$ cat src/rtl/csel_adder_pipe.sv
// Pipelined carry-select adder/subtractor with a pipeline-wide valid/ready stall.
// Each stage resolves BPS blocks and registers its partial sum, its carry out and the operands.
module csel_adder_pipe #(
   parameter int unsigned WIDTH = 32,
   parameter int unsigned BLK   = 4,
   parameter int unsigned BPS   = 2
) (
   input  logic             clk,
   input  logic             rst,
   input  logic             in_valid,
   output logic             in_ready,
   input  logic [WIDTH-1:0] a,
   input  logic [WIDTH-1:0] b,
   input  logic             cin,
   input  logic             sub,
   output logic             out_valid,
   input  logic             out_ready,
   output logic [WIDTH-1:0] sum,
   output logic             cout,
   output logic             ovf
);
   localparam int unsigned NBLK = WIDTH / BLK;
   localparam int unsigned NSTG = (NBLK + BPS - 1) / BPS;

   logic             adv;
   logic             vld   [NSTG];
   logic [WIDTH-1:0] sum_q [NSTG];
   logic [WIDTH-1:0] opa_q [NSTG];
   logic [WIDTH-1:0] opb_q [NSTG];
   logic             cry_q [NSTG];
   logic             ovf_q;

   logic [WIDTH-1:0] in_a   [NSTG];
   logic [WIDTH-1:0] in_b   [NSTG];
   logic [WIDTH-1:0] in_s   [NSTG];
   logic             in_c   [NSTG];
   logic [WIDTH-1:0] sum_d  [NSTG];
   logic             cry_d  [NSTG];
   logic             msb_c;

   assign adv      = !vld[NSTG-1] || out_ready;
   assign in_ready = adv;

   always_comb begin
      logic [WIDTH-1:0] nsum;
      logic [BLK-1:0]   s0, s1;
      logic             c, c0, c1, m0, m1;
      int unsigned      blk, bi;
      nsum  = '0;
      s0    = '0;
      s1    = '0;
      c     = 1'b0;
      c0    = 1'b0;
      c1    = 1'b1;
      m0    = 1'b0;
      m1    = 1'b0;
      blk   = 0;
      bi    = 0;
      msb_c = 1'b0;
      // Stage 0 sees the port operands with b already inverted for subtract.
      in_a[0] = a;
      in_b[0] = sub ? ~b : b;
      in_c[0] = sub | cin;
      in_s[0] = '0;
      for (int unsigned k = 1; k < NSTG; k++) begin
         in_a[k] = opa_q[k-1];
         in_b[k] = opb_q[k-1];
         in_c[k] = cry_q[k-1];
         in_s[k] = sum_q[k-1];
      end
      for (int unsigned k = 0; k < NSTG; k++) begin
         nsum = in_s[k];
         c    = in_c[k];
         for (int unsigned j = 0; j < BPS; j++) begin
            blk = k * BPS + j;
            if (blk < NBLK) begin
               c0 = 1'b0;
               c1 = 1'b1;
               for (int unsigned i = 0; i < BLK; i++) begin
                  bi    = blk * BLK + i;
                  s0[i] = in_a[k][bi] ^ in_b[k][bi] ^ c0;
                  s1[i] = in_a[k][bi] ^ in_b[k][bi] ^ c1;
                  if (bi == WIDTH - 1) begin
                     m0 = c0;
                     m1 = c1;
                  end
                  c0 = (in_a[k][bi] & in_b[k][bi]) | (c0 & (in_a[k][bi] ^ in_b[k][bi]));
                  c1 = (in_a[k][bi] & in_b[k][bi]) | (c1 & (in_a[k][bi] ^ in_b[k][bi]));
               end
               nsum[blk*BLK +: BLK] = c ? s1 : s0;
               if (blk == NBLK - 1) msb_c = c ? m1 : m0;
               c = c ? c1 : c0;
            end
         end
         sum_d[k] = nsum;
         cry_d[k] = c;
      end
   end

   always_ff @(posedge clk or posedge rst) begin
      if (rst) begin
         for (int unsigned k = 0; k < NSTG; k++) begin
            vld[k]   <= 1'b0;
            sum_q[k] <= '0;
            opa_q[k] <= '0;
            opb_q[k] <= '0;
            cry_q[k] <= 1'b0;
         end
         ovf_q <= 1'b0;
      end else if (adv) begin
         vld[0] <= in_valid;
         for (int unsigned k = 1; k < NSTG; k++) vld[k] <= vld[k-1];
         for (int unsigned k = 0; k < NSTG; k++) begin
            sum_q[k] <= sum_d[k];
            opa_q[k] <= in_a[k];
            opb_q[k] <= in_b[k];
            cry_q[k] <= cry_d[k];
         end
         ovf_q <= msb_c ^ cry_d[NSTG-1];
      end
   end

   assign out_valid = vld[NSTG-1];
   assign sum       = sum_q[NSTG-1];
   assign cout      = cry_q[NSTG-1];
   assign ovf       = ovf_q;

endmodule

$ cat config.mk
export PLATFORM = ihp-sg13g2
export DESIGN_NAME = csel_adder_pipe
export DESIGN_NICKNAME = d
export VERILOG_FILES = /design/src/rtl/csel_adder_pipe.sv
export SDC_FILE = /design/constraint.sdc
export NUM_CORES = 1
export LEC_CHECK = 0
export BUFFER_PORTS_ARGS = -buffer_cell sg13g2_buf_4
export CORE_MARGIN = 20
export CORE_UTILIZATION = 35
export CTS_BUF_LIST = sg13g2_buf_16
export DETAILED_ROUTE_END_ITERATION = 8
export GPL_TIMING_DRIVEN = 0
export SKIP_CTS_REPAIR_TIMING = 1
export SLEW_MARGIN = 30
export SYNTH_ARGS = -nofsm -noshare
export SYNTH_HDL_FRONTEND = slang
export SYNTH_SLANG_ARGS = --single-unit
export TNS_END_PERCENT = 30
$ cat constraint.sdc
create_clock -name clk -period 3.9 [get_ports clk]
set_input_delay 0.78 -clock clk [delete_from_list [all_inputs] [get_ports clk]]
set_output_delay 0.78 -clock clk [all_outputs]
set_load 0.01 [all_outputs]
==> results.sh, run 1 <==
export IMPL_ys_warn_count=1
export IMPL_avgSynthCellArea_um2=20.21
export IMPL_h_tree_depth=5
export IMPL_final_layout_size_suffix_gt1_frac=0.1526
export IMPL_fin_skew_ns=0.006726
export IMPL_outcome="finished, violations left"
export IMPL_coreArea_mm2=0.04431
export IMPL_violations="max-fanout violations"
export IMPL_synth_seq_cells=185
export IMPL_grt_total_usage=0.06299
export IMPL_timing_final_crit_share=0.7724
export IMPL_instances_no_fill=1009
export IMPL_synthSimpleGateAreaFrac=0.1023
export IMPL_syn_area_mm2=0.01596
export IMPL_max_slew_margin=0.8663
export IMPL_clock_sinks=185
export IMPL_wl_metal3_um=13950
export IMPL_port_buffers=99
export IMPL_hold_viol_final=0
export IMPL_synth_top_area_cell="dfrbpq_1"
export IMPL_wl_per_cell_um=30.09
export IMPL_grt_pass1_vias=6431
export IMPL_combPwrFrac=0.235
export IMPL_grt_max_degree=17
export IMPL_root_buffer="buf_16"
export IMPL_synth_compound_area_frac=0.07420
export IMPL_drt_iter0_markers=245
export IMPL_synthCells=790
export IMPL_synthTopCellsByArea="dfrbpq_1 (57%), mux2_1 (14%), xnor2_1 (6.3%), o21ai_1 (3.8%), nand2_1 (3.7%)"
export IMPL_wl_metal2_um=16100
export IMPL_end_kind="output port"
export IMPL_dieWidth_um=253.6
export IMPL_fp_row_count=55
export IMPL_synthTopCellsByCount="dfrbpq_1 (185), mux2_1 (126), nand2_1 (81), xnor2_1 (69), o21ai_1 (67)"
export IMPL_switchingPower_w=0.001928
export IMPL_seq_power_share=0.470
export IMPL_die_h_um=253.6
export IMPL_insertion_delay_ns=0.29
export IMPL_placed_area_mm2=0.01787
export IMPL_syn_to_final_growth_pct=26.09
export IMPL_period_minus_slack_ns=3.012
export IMPL_syn_nets=860
export IMPL_start_kind="primary input"
export IMPL_cp_top_family="buffers and inverters"
export IMPL_hpwlAfterDp_um=23570
export IMPL_totalNegativeSetupSlack_ns=0
export IMPL_cellPowerDensity_mw_per_mm2=426.2
export IMPL_crit_top_cell="buf_1"
export IMPL_fmax_mhz=332.0
export IMPL_start_util=0.3603
export IMPL_clk_path_buf_depth=3
export IMPL_synth_top_area_frac=0.5678
export IMPL_tapCellCount=0
export IMPL_synth_most_common_cell="dfrbpq_1"
export IMPL_synthXorXnorAreaFrac=0.08093
export IMPL_wl_metal4_um=313
export IMPL_routabilityCongestion=0.5139
export IMPL_dp_cells=953
export IMPL_cp_arrival_ns=2.23
export IMPL_routed_wl_um=30360
export IMPL_antenna_found_initial=0
export IMPL_finalNetCount=1074
export IMPL_power_share_clock=0.295
export IMPL_cp_buffers_inverters=8
export IMPL_required_ns=3.12
export IMPL_die_area_mm2=0.06429
export IMPL_cpPeakStageDelay_ns=0.31
export IMPL_max_cap_violations=0
export IMPL_ant_nets=0
export IMPL_vias=6060
export IMPL_io_pins=106
export IMPL_crit_type="in2out"
export IMPL_critPathSlowestCell="buf_1"
export IMPL_tightest_slew_ns=0.3353
export IMPL_first_pass_iters=4
export IMPL_worst_path_stages=9
export IMPL_finalSetupViolCount=0
export IMPL_p_sw_frac=0.2247
export IMPL_tritoncts="built"
export IMPL_seq_area_frac_synth=0.5678
export IMPL_viasPerCell=6.006
export IMPL_crit_chain="buf_4 -> nor2b_1 -> buf_1 -> inv_1 -> buf_1 -> buf_1 -> buf_1 -> buf_1 -> buf_4"
export IMPL_globalRouteOverflowTotal=0
export IMPL_yosysUniqueCellTypes=27
export IMPL_ff2ff_path_depth=8
export IMPL_grt_pass1_wl_um=46040
export IMPL_drv_fanout=1
export IMPL_hp_class="reg2reg"
export IMPL_ir_drop_v=0.004346
export IMPL_synthMuxAreaShare=0.1432
export IMPL_path_clk_slew_ns=0.02
export IMPL_crit_fanout=8
export IMPL_finalMaxSlewViolations=0
export IMPL_fin_area_mm2=0.02013
export IMPL_p_total_w=0.008578
export IMPL_cts_inserted_buffers=49
export IMPL_rsz0062_at_grt="false"
export IMPL_n_antenna_cell=0
export IMPL_synth_comb_area_leader="multiplexers"
export IMPL_internal_power_w=0.006649
export IMPL_fillers=2495
export IMPL_p_leak_nw=1684
export IMPL_synth_ff_type="dfrbpq_1"
export IMPL_finish_utilization=0.4543
export IMPL_drc=0
export IMPL_hold_depth=2
-- layer usage --
layer / vias up / track usage / part of all wire
Metal5: - / 0 / 0
Metal3: 71 / 0.1047 / 0.46
Metal4: 0 / 0 / 0.010
Metal2: 2713 / 0.1520 / 0.53
Metal1: 3276 / - / -
-- through the flow --
step	setup slack, ns	hold slack, ns
5_1_grt	0.6827	0.2925
6_report	0.8877	0.2772
3_3_place_gp	0.5947	0.2704
4_1_cts	0.7941	0.2811
3_5_place_dp	0.8014	0.2752
2_1_floorplan	1.316	0.2621
-- kinds of logic after synthesis --
group | count (synthesis)
and+or+nand+nor | 199
DFF | 185
muxes | 126
AOI/OAI and AO/OA | 119
xor gates and xnor gates | 89
buffers and inverters | 72
-- flip-flops by register name, summed over array words and instances, names as in the netlist --
signal and count:
cout 1, cry_q 3, in_a 48, in_b 48
in_s 48, out_valid 1, ovf 1, sum 32
vld 3
-- final cells by class --
class	count	area [um^2]	area share
sequential	185	9063	0.4503
multi-input combinational	533	6396	0.3178
clock buffer	49	2223	0.1104
timing repair buffer	163	1901	0.09447
buffer	58	428.2	0.02127
inverter	14	78.02	0.003876
clock inverter	7	38.10	0.001893
-- worst register-to-register path: stages (launching register included) --
cell and delay, ns:
dfrbpq_1 0.22, nor2b_1 0.09, buf_1 0.10, inv_1 0.17, buf_1 0.17, buf_1 0.31, buf_1 0.22, buf_1 0.22
a21oi_1 0.10
-- worst paths after layout --
| path | from | endpoint | slack (ns) |
|---|---|---|---|
| setup / recovery | out_ready | in_ready | 0.89 |
| hold / removal | in_b[91] | in_b[91] | 0.28 |
| setup reg to reg | out_valid | in_s[66] | 2.16 |
| hold reg to reg | in_b[91] | in_b[91] | 0.28 |
| max in group asynchronous | rst | in_a[54] | 2.31 |
| min in group asynchronous | rst | sum[13] | 1.05 |
-- power by group through the flow --
stage	registers, W	clock network [W]	logic (W)
2_1_floorplan	0.00400	0	0.00140
3_3_place_gp	0.00406	0	0.00195
3_5_place_dp	0.00406	0	0.00203
4_1_cts	0.00405	0.00256	0.00204
5_1_grt	0.00411	0.00264	0.00222
6_report	0.00403	0.00253	0.00201
-- cell usage in the layout, fill, tap and decap left out, drive strengths merged --
cell / n
a21o: 6
a21oi: 25
a221oi: 11
a22oi: 10
and2: 12
and3: 3
and4: 1
buf: 270
dfrbpq: 185
inv: 21
mux2: 126
nand2: 81
nand2b: 10
nand3: 14
nand3b: 2
nand4: 3
nor2: 37
nor2b: 7
nor3: 11
nor4: 1
o21ai: 67
or2: 14
or3: 3
xnor2: 69
xor2: 20
Power figures use the tool's default switching activity.
==> run 2, diff against run 1 <==
- clock period: 3.9 -> 2.55 ns (I/O delays scaled with it)
==> results.sh, run 2 (same netlist as run 1, synthesis figures left out) <==
export IMPL_outcome="finished, violations left"
export IMPL_violations="max-fanout violations"
export IMPL_vias=6071
export IMPL_final_common_cell="dfrbpq_1"
export IMPL_finalWorstSetupSlack_ns=0.2827
export IMPL_finalSetupViolCount=0
export IMPL_final_layout_size_suffix_gt1_frac=0.1546
export IMPL_viasPerCell=6.017
export IMPL_max_cap_violations=0
export IMPL_tightest_slew_ns=0.3478
export IMPL_multi_input_area_mm2=0.006396
export IMPL_path_clk_slew_ns=0.02
export IMPL_grt_pass1_vias=6431
export IMPL_tapCellCount=0
export IMPL_dp_worst_setup_slack_ns=-0.008614
export IMPL_die_h_um=253.6
export IMPL_seqCellArea_mm2=0.009063
export IMPL_crit_fanout=8
export IMPL_h_tree_depth=5
export IMPL_finalMaxSlewViolations=0
export IMPL_grt_max_degree=17
export IMPL_globalRouteOverflowTotal=0
export IMPL_start_util=0.3603
export IMPL_root_buffer="buf_16"
export IMPL_hp_class="reg2reg"
export IMPL_totalNegativeSetupSlack_ns=0
export IMPL_fin_skew_ns=0.006053
export IMPL_critPathSlowestCell="buf_2"
export IMPL_clock_sinks=185
export IMPL_drv_fanout=1
export IMPL_drc=0
export IMPL_crit_chain="buf_4 -> nor2b_1 -> buf_1 -> inv_1 -> buf_1 -> buf_2 -> buf_1 -> buf_2 -> buf_4"
export IMPL_cellPowerDensity_mw_per_mm2=651.6
export IMPL_routabilityCongestion=0.5139
export IMPL_grt_total_usage=0.06299
export IMPL_period_minus_slack_ns=2.267
export IMPL_combPwrFrac=0.235
export IMPL_max_slew_margin=0.8613
export IMPL_seq_power_share=0.470
export IMPL_holdWs_ns=0.2772
export IMPL_n_antenna_cell=0
export IMPL_cp_top_family="buffers and inverters"
export IMPL_cpPeakStageDelay_ns=0.21
export IMPL_end_kind="output port"
export IMPL_switchingPower_w=0.002944
export IMPL_p_leak_nw=1684
export IMPL_finalNetCount=1074
export IMPL_finish_utilization=0.4543
export IMPL_crit_type="in2out"
export IMPL_cts_inserted_buffers=49
export IMPL_clk_path_buf_depth=3
export IMPL_required_ns=2.04
export IMPL_drt_iter0_markers=233
export IMPL_dieWidth_um=253.6
export IMPL_syn_to_final_growth_pct=26.11
export IMPL_crit_top_cell="buf_1"
export IMPL_p_sw_frac=0.2245
export IMPL_cp_arrival_ns=1.76
export IMPL_insertion_delay_ns=0.29
export IMPL_antenna_found_initial=0
export IMPL_ir_drop_v=0.006646
export IMPL_fmax_mhz=441.0
export IMPL_tritoncts="built"
export IMPL_wl_per_cell_um=30.10
export IMPL_io_pins=106
export IMPL_cp_buffers_inverters=8
export IMPL_layout_common_cells="dfrbpq_1 (185), mux2_1 (126), buf_1 (116)"
export IMPL_port_buffers=99
export IMPL_coreArea_mm2=0.04431
export IMPL_die_area_mm2=0.06429
export IMPL_timing_final_crit_share=0.8891
export IMPL_power_share_clock=0.295
export IMPL_fillers=2494
export IMPL_rsz0062_at_grt="false"
export IMPL_fp_row_count=55
export IMPL_grt_pass1_wl_um=46040
export IMPL_hold_viol_final=0
export IMPL_internal_power_w=0.01017
export IMPL_first_pass_iters=4
export IMPL_hpwlAfterDp_um=23570
export IMPL_routed_wl_um=30370
export IMPL_start_kind="primary input"
export IMPL_ant_nets=0
[run 2: path summary, 6_finish.rpt]
check	from	to	slack (ns)	cells past startpoint
hold reg to reg	in_b[91]	in_b[91]	0.28	2
hold / removal	in_b[91]	in_b[91]	0.28	2
min in group asynchronous	rst	sum[13]	0.79	4
setup / recovery	out_ready	in_ready	0.28	9
max in group asynchronous	rst	in_a[54]	1.23	6
setup reg to reg	in_a[73]	in_s[47]	0.83	9
[run 2: area by class of cell]
| class | instances | share of cell area |
|---|---|---|
| buffer | 58 | 0.02127 |
| clock buffer | 49 | 0.1104 |
| clock inverter | 7 | 0.001893 |
| inverter | 14 | 0.003876 |
| multi-input combinational | 533 | 0.3177 |
| sequential | 185 | 0.4502 |
| timing repair buffer | 163 | 0.09464 |
[run 2: worst register-to-register path: stages, from the launching register on]
cell,delay (ns)
dfrbpq_1,0.21
and2_1,0.09
buf_1,0.11
or2_1,0.12
o21ai_1,0.11
a22oi_1,0.12
nand3b_1,0.21
a221oi_1,0.33
a221oi_1,0.14
or3_1,0.16
[run 2: per-layer routing]
layer / vias up / GRT usage / wire length, um
Metal1: 3278 / - / -
Metal2: 2716 / 0.1520 / 16050
Metal3: 77 / 0.1047 / 13960
Metal4: 0 / 0 / 358
Metal5: - / 0 / 0
[run 2: per-stage QoR]
step                total power (W)  cell area (um^2)  instances
finish                      0.01312             20130       1009
global route                0.01373             20130       1009
CTS                         0.01323             20130       1009
detailed placement         0.009321             17870        953
global placement           0.009193             17400        889
floorplan                  0.008251             15960        790
[run 2: power by group through the flow]
| stage | combinational (W) | clock, W | sequential (W) |
|---|---|---|---|
| 3_3_place_gp | 0.00298 | 0 | 0.00622 |
| 3_5_place_dp | 0.00311 | 0 | 0.00621 |
| 6_report | 0.00308 | 0.00387 | 0.00617 |
| 5_1_grt | 0.00340 | 0.00403 | 0.00629 |
| 2_1_floorplan | 0.00213 | 0 | 0.00612 |
| 4_1_cts | 0.00312 | 0.00391 | 0.00619 |
==> run 3, diff against run 2 <==
- CTS_BUF_LIST: sg13g2_buf_16 -> sg13g2_buf_8
- PLACE_DENSITY: default -> 0.56
==> results.sh, run 3 (same netlist as run 1, synthesis figures left out) <==
export IMPL_fmax_mhz=449.4
export IMPL_start_util=0.3603
export IMPL_final_layout_size_suffix_gt1_frac=0.1548
export IMPL_wl_metal2_um=17320
export IMPL_ff2ff_path_depth=7
export IMPL_finalWorstSetupSlack_ns=0.3247
export IMPL_max_cap_violations=0
export IMPL_root_buffer="buf_8"
export IMPL_p_total_w=0.01150
export IMPL_hp_class="reg2reg"
export IMPL_dieWidth_um=253.6
export IMPL_syn_to_final_growth_pct=19.38
export IMPL_finalMaxSlewViolations=0
export IMPL_crit_fanout=8
export IMPL_insertion_delay_ns=0.30
export IMPL_wl_per_cell_um=31.35
export IMPL_io_pins=106
export IMPL_wl_metal4_um=397
export IMPL_tritoncts="built"
export IMPL_dp_worst_setup_slack_ns=0.04420
export IMPL_multi_input_area_mm2=0.006396
export IMPL_ir_drop_v=0.004682
export IMPL_hold_viol_final=0
export IMPL_viasPerCell=6.009
export IMPL_top_layer="Metal4"
export IMPL_finish_utilization=0.4301
export IMPL_clock_sinks=185
export IMPL_grt_pass1_vias=6432
export IMPL_layout_common_cells="dfrbpq_1 (185), mux2_1 (126), buf_1 (115)"
export IMPL_whs_endpoint="in_b[89]"
export IMPL_drv_fanout=1
export IMPL_routed_wl_um=31600
export IMPL_cts_inserted_buffers=49
export IMPL_finalNetCount=1073
export IMPL_final_common_cell="dfrbpq_1"
export IMPL_period_minus_slack_ns=2.225
export IMPL_die_area_mm2=0.06429
export IMPL_n_antenna_cell=0
export IMPL_ant_nets=0
export IMPL_drc=0
export IMPL_vias=6057
export IMPL_h_tree_depth=5
export IMPL_p_leak_nw=1694
export IMPL_cellPowerDensity_mw_per_mm2=603.7
export IMPL_r2r_slack_ns=0.79
export IMPL_fin_skew_ns=0.004721
export IMPL_outcome="finished, violations left"
export IMPL_clk_path_buf_depth=3
export IMPL_hold_depth=2
export IMPL_violations="max-fanout violations"
export IMPL_hpwlAfterDp_um=24860
export IMPL_drt_iter0_markers=259
export IMPL_coreArea_mm2=0.04431
export IMPL_grt_max_degree=17
export IMPL_timing_final_crit_share=0.8727
export IMPL_tightest_slew_ns=0.3327
export IMPL_holdWs_ns=0.2831
export IMPL_antenna_found_initial=0
export IMPL_die_h_um=253.6
export IMPL_hp_start="in_b[89]"
export IMPL_wl_metal3_um=13880
export IMPL_tapCellCount=0
export IMPL_crit_type="in2out"
export IMPL_path_clk_slew_ns=0.03
export IMPL_grt_total_usage=0.06549
export IMPL_max_slew_margin=0.8673
export IMPL_seqCellArea_mm2=0.009063
export IMPL_grt_pass1_wl_um=47530
export IMPL_finalSetupViolCount=0
export IMPL_rr_endpoint="in_b[57]"
export IMPL_fp_row_count=55
export IMPL_first_pass_iters=4
export IMPL_routabilityCongestion=0.4993
export IMPL_rsz0062_at_grt="false"
export IMPL_start_kind="primary input"
export IMPL_required_ns=2.04
export IMPL_end_kind="output port"
export IMPL_fillers=2675
export IMPL_r2r_start="out_valid"
export IMPL_cp_arrival_ns=1.72
export IMPL_globalRouteOverflowTotal=0
export IMPL_port_buffers=99
## run 3: cell count changes in the layout (fill, tap and decap cells not counted), sizes merged
| cell | before | now |
|---|---|---|
| buf | 270 | 269 |
## run 3: stage by stage
step                      instance area, um^2  TNS, ns  cells
after detailed placement                17860        0    952
after CTS                               19050        0   1008
after floorplan                         15960        0    790
after global placement                  17400   -97.01    889
after global routing                    19060        0   1008
final                                   19060        0   1008
## run 3: report_power, final
group          internal [W]  switching (W)  total [W]
sequential          0.00567       0.000496    0.00617
combinational       0.00170        0.00139    0.00309
clock               0.00142       0.000827    0.00224
total               0.00879        0.00271     0.0115
## run 3: routing by layer
metal   up-vias  GRT usage
Metal5        -          0
Metal1     3277          -
Metal4        0          0
Metal2     2715     0.1627
Metal3       65     0.1052
## run 3: worst max-delay path, stage by stage
cell	delay [ns]
buf_4	0.08
nor2b_1	0.03
buf_1	0.10
inv_1	0.16
buf_1	0.17
buf_2	0.19
buf_1	0.16
buf_2	0.18
buf_4	0.13
## run 3: worst max path at each step
stage,slack [ns],start,end,depth (start not counted)
3_5_place_dp,0.04,out_ready,in_ready,9
4_1_cts,0.01,out_valid,in_ready,8
3_3_place_gp,-0.61,rst,sum[16],2
6_report,0.32,out_ready,in_ready,9
5_1_grt,0.11,out_valid,in_ready,8
2_1_floorplan,0.24,rst,cout,1
## run 3: layout make-up
cell class,count,area share
Buffer,58,0.02247
Clock buffer,49,0.06065
Clock inverter,7,0.001999
Inverter,14,0.004094
Multi-Input combinational cell,533,0.3356
Sequential cell,185,0.4756
Timing Repair Buffer,162,0.09959
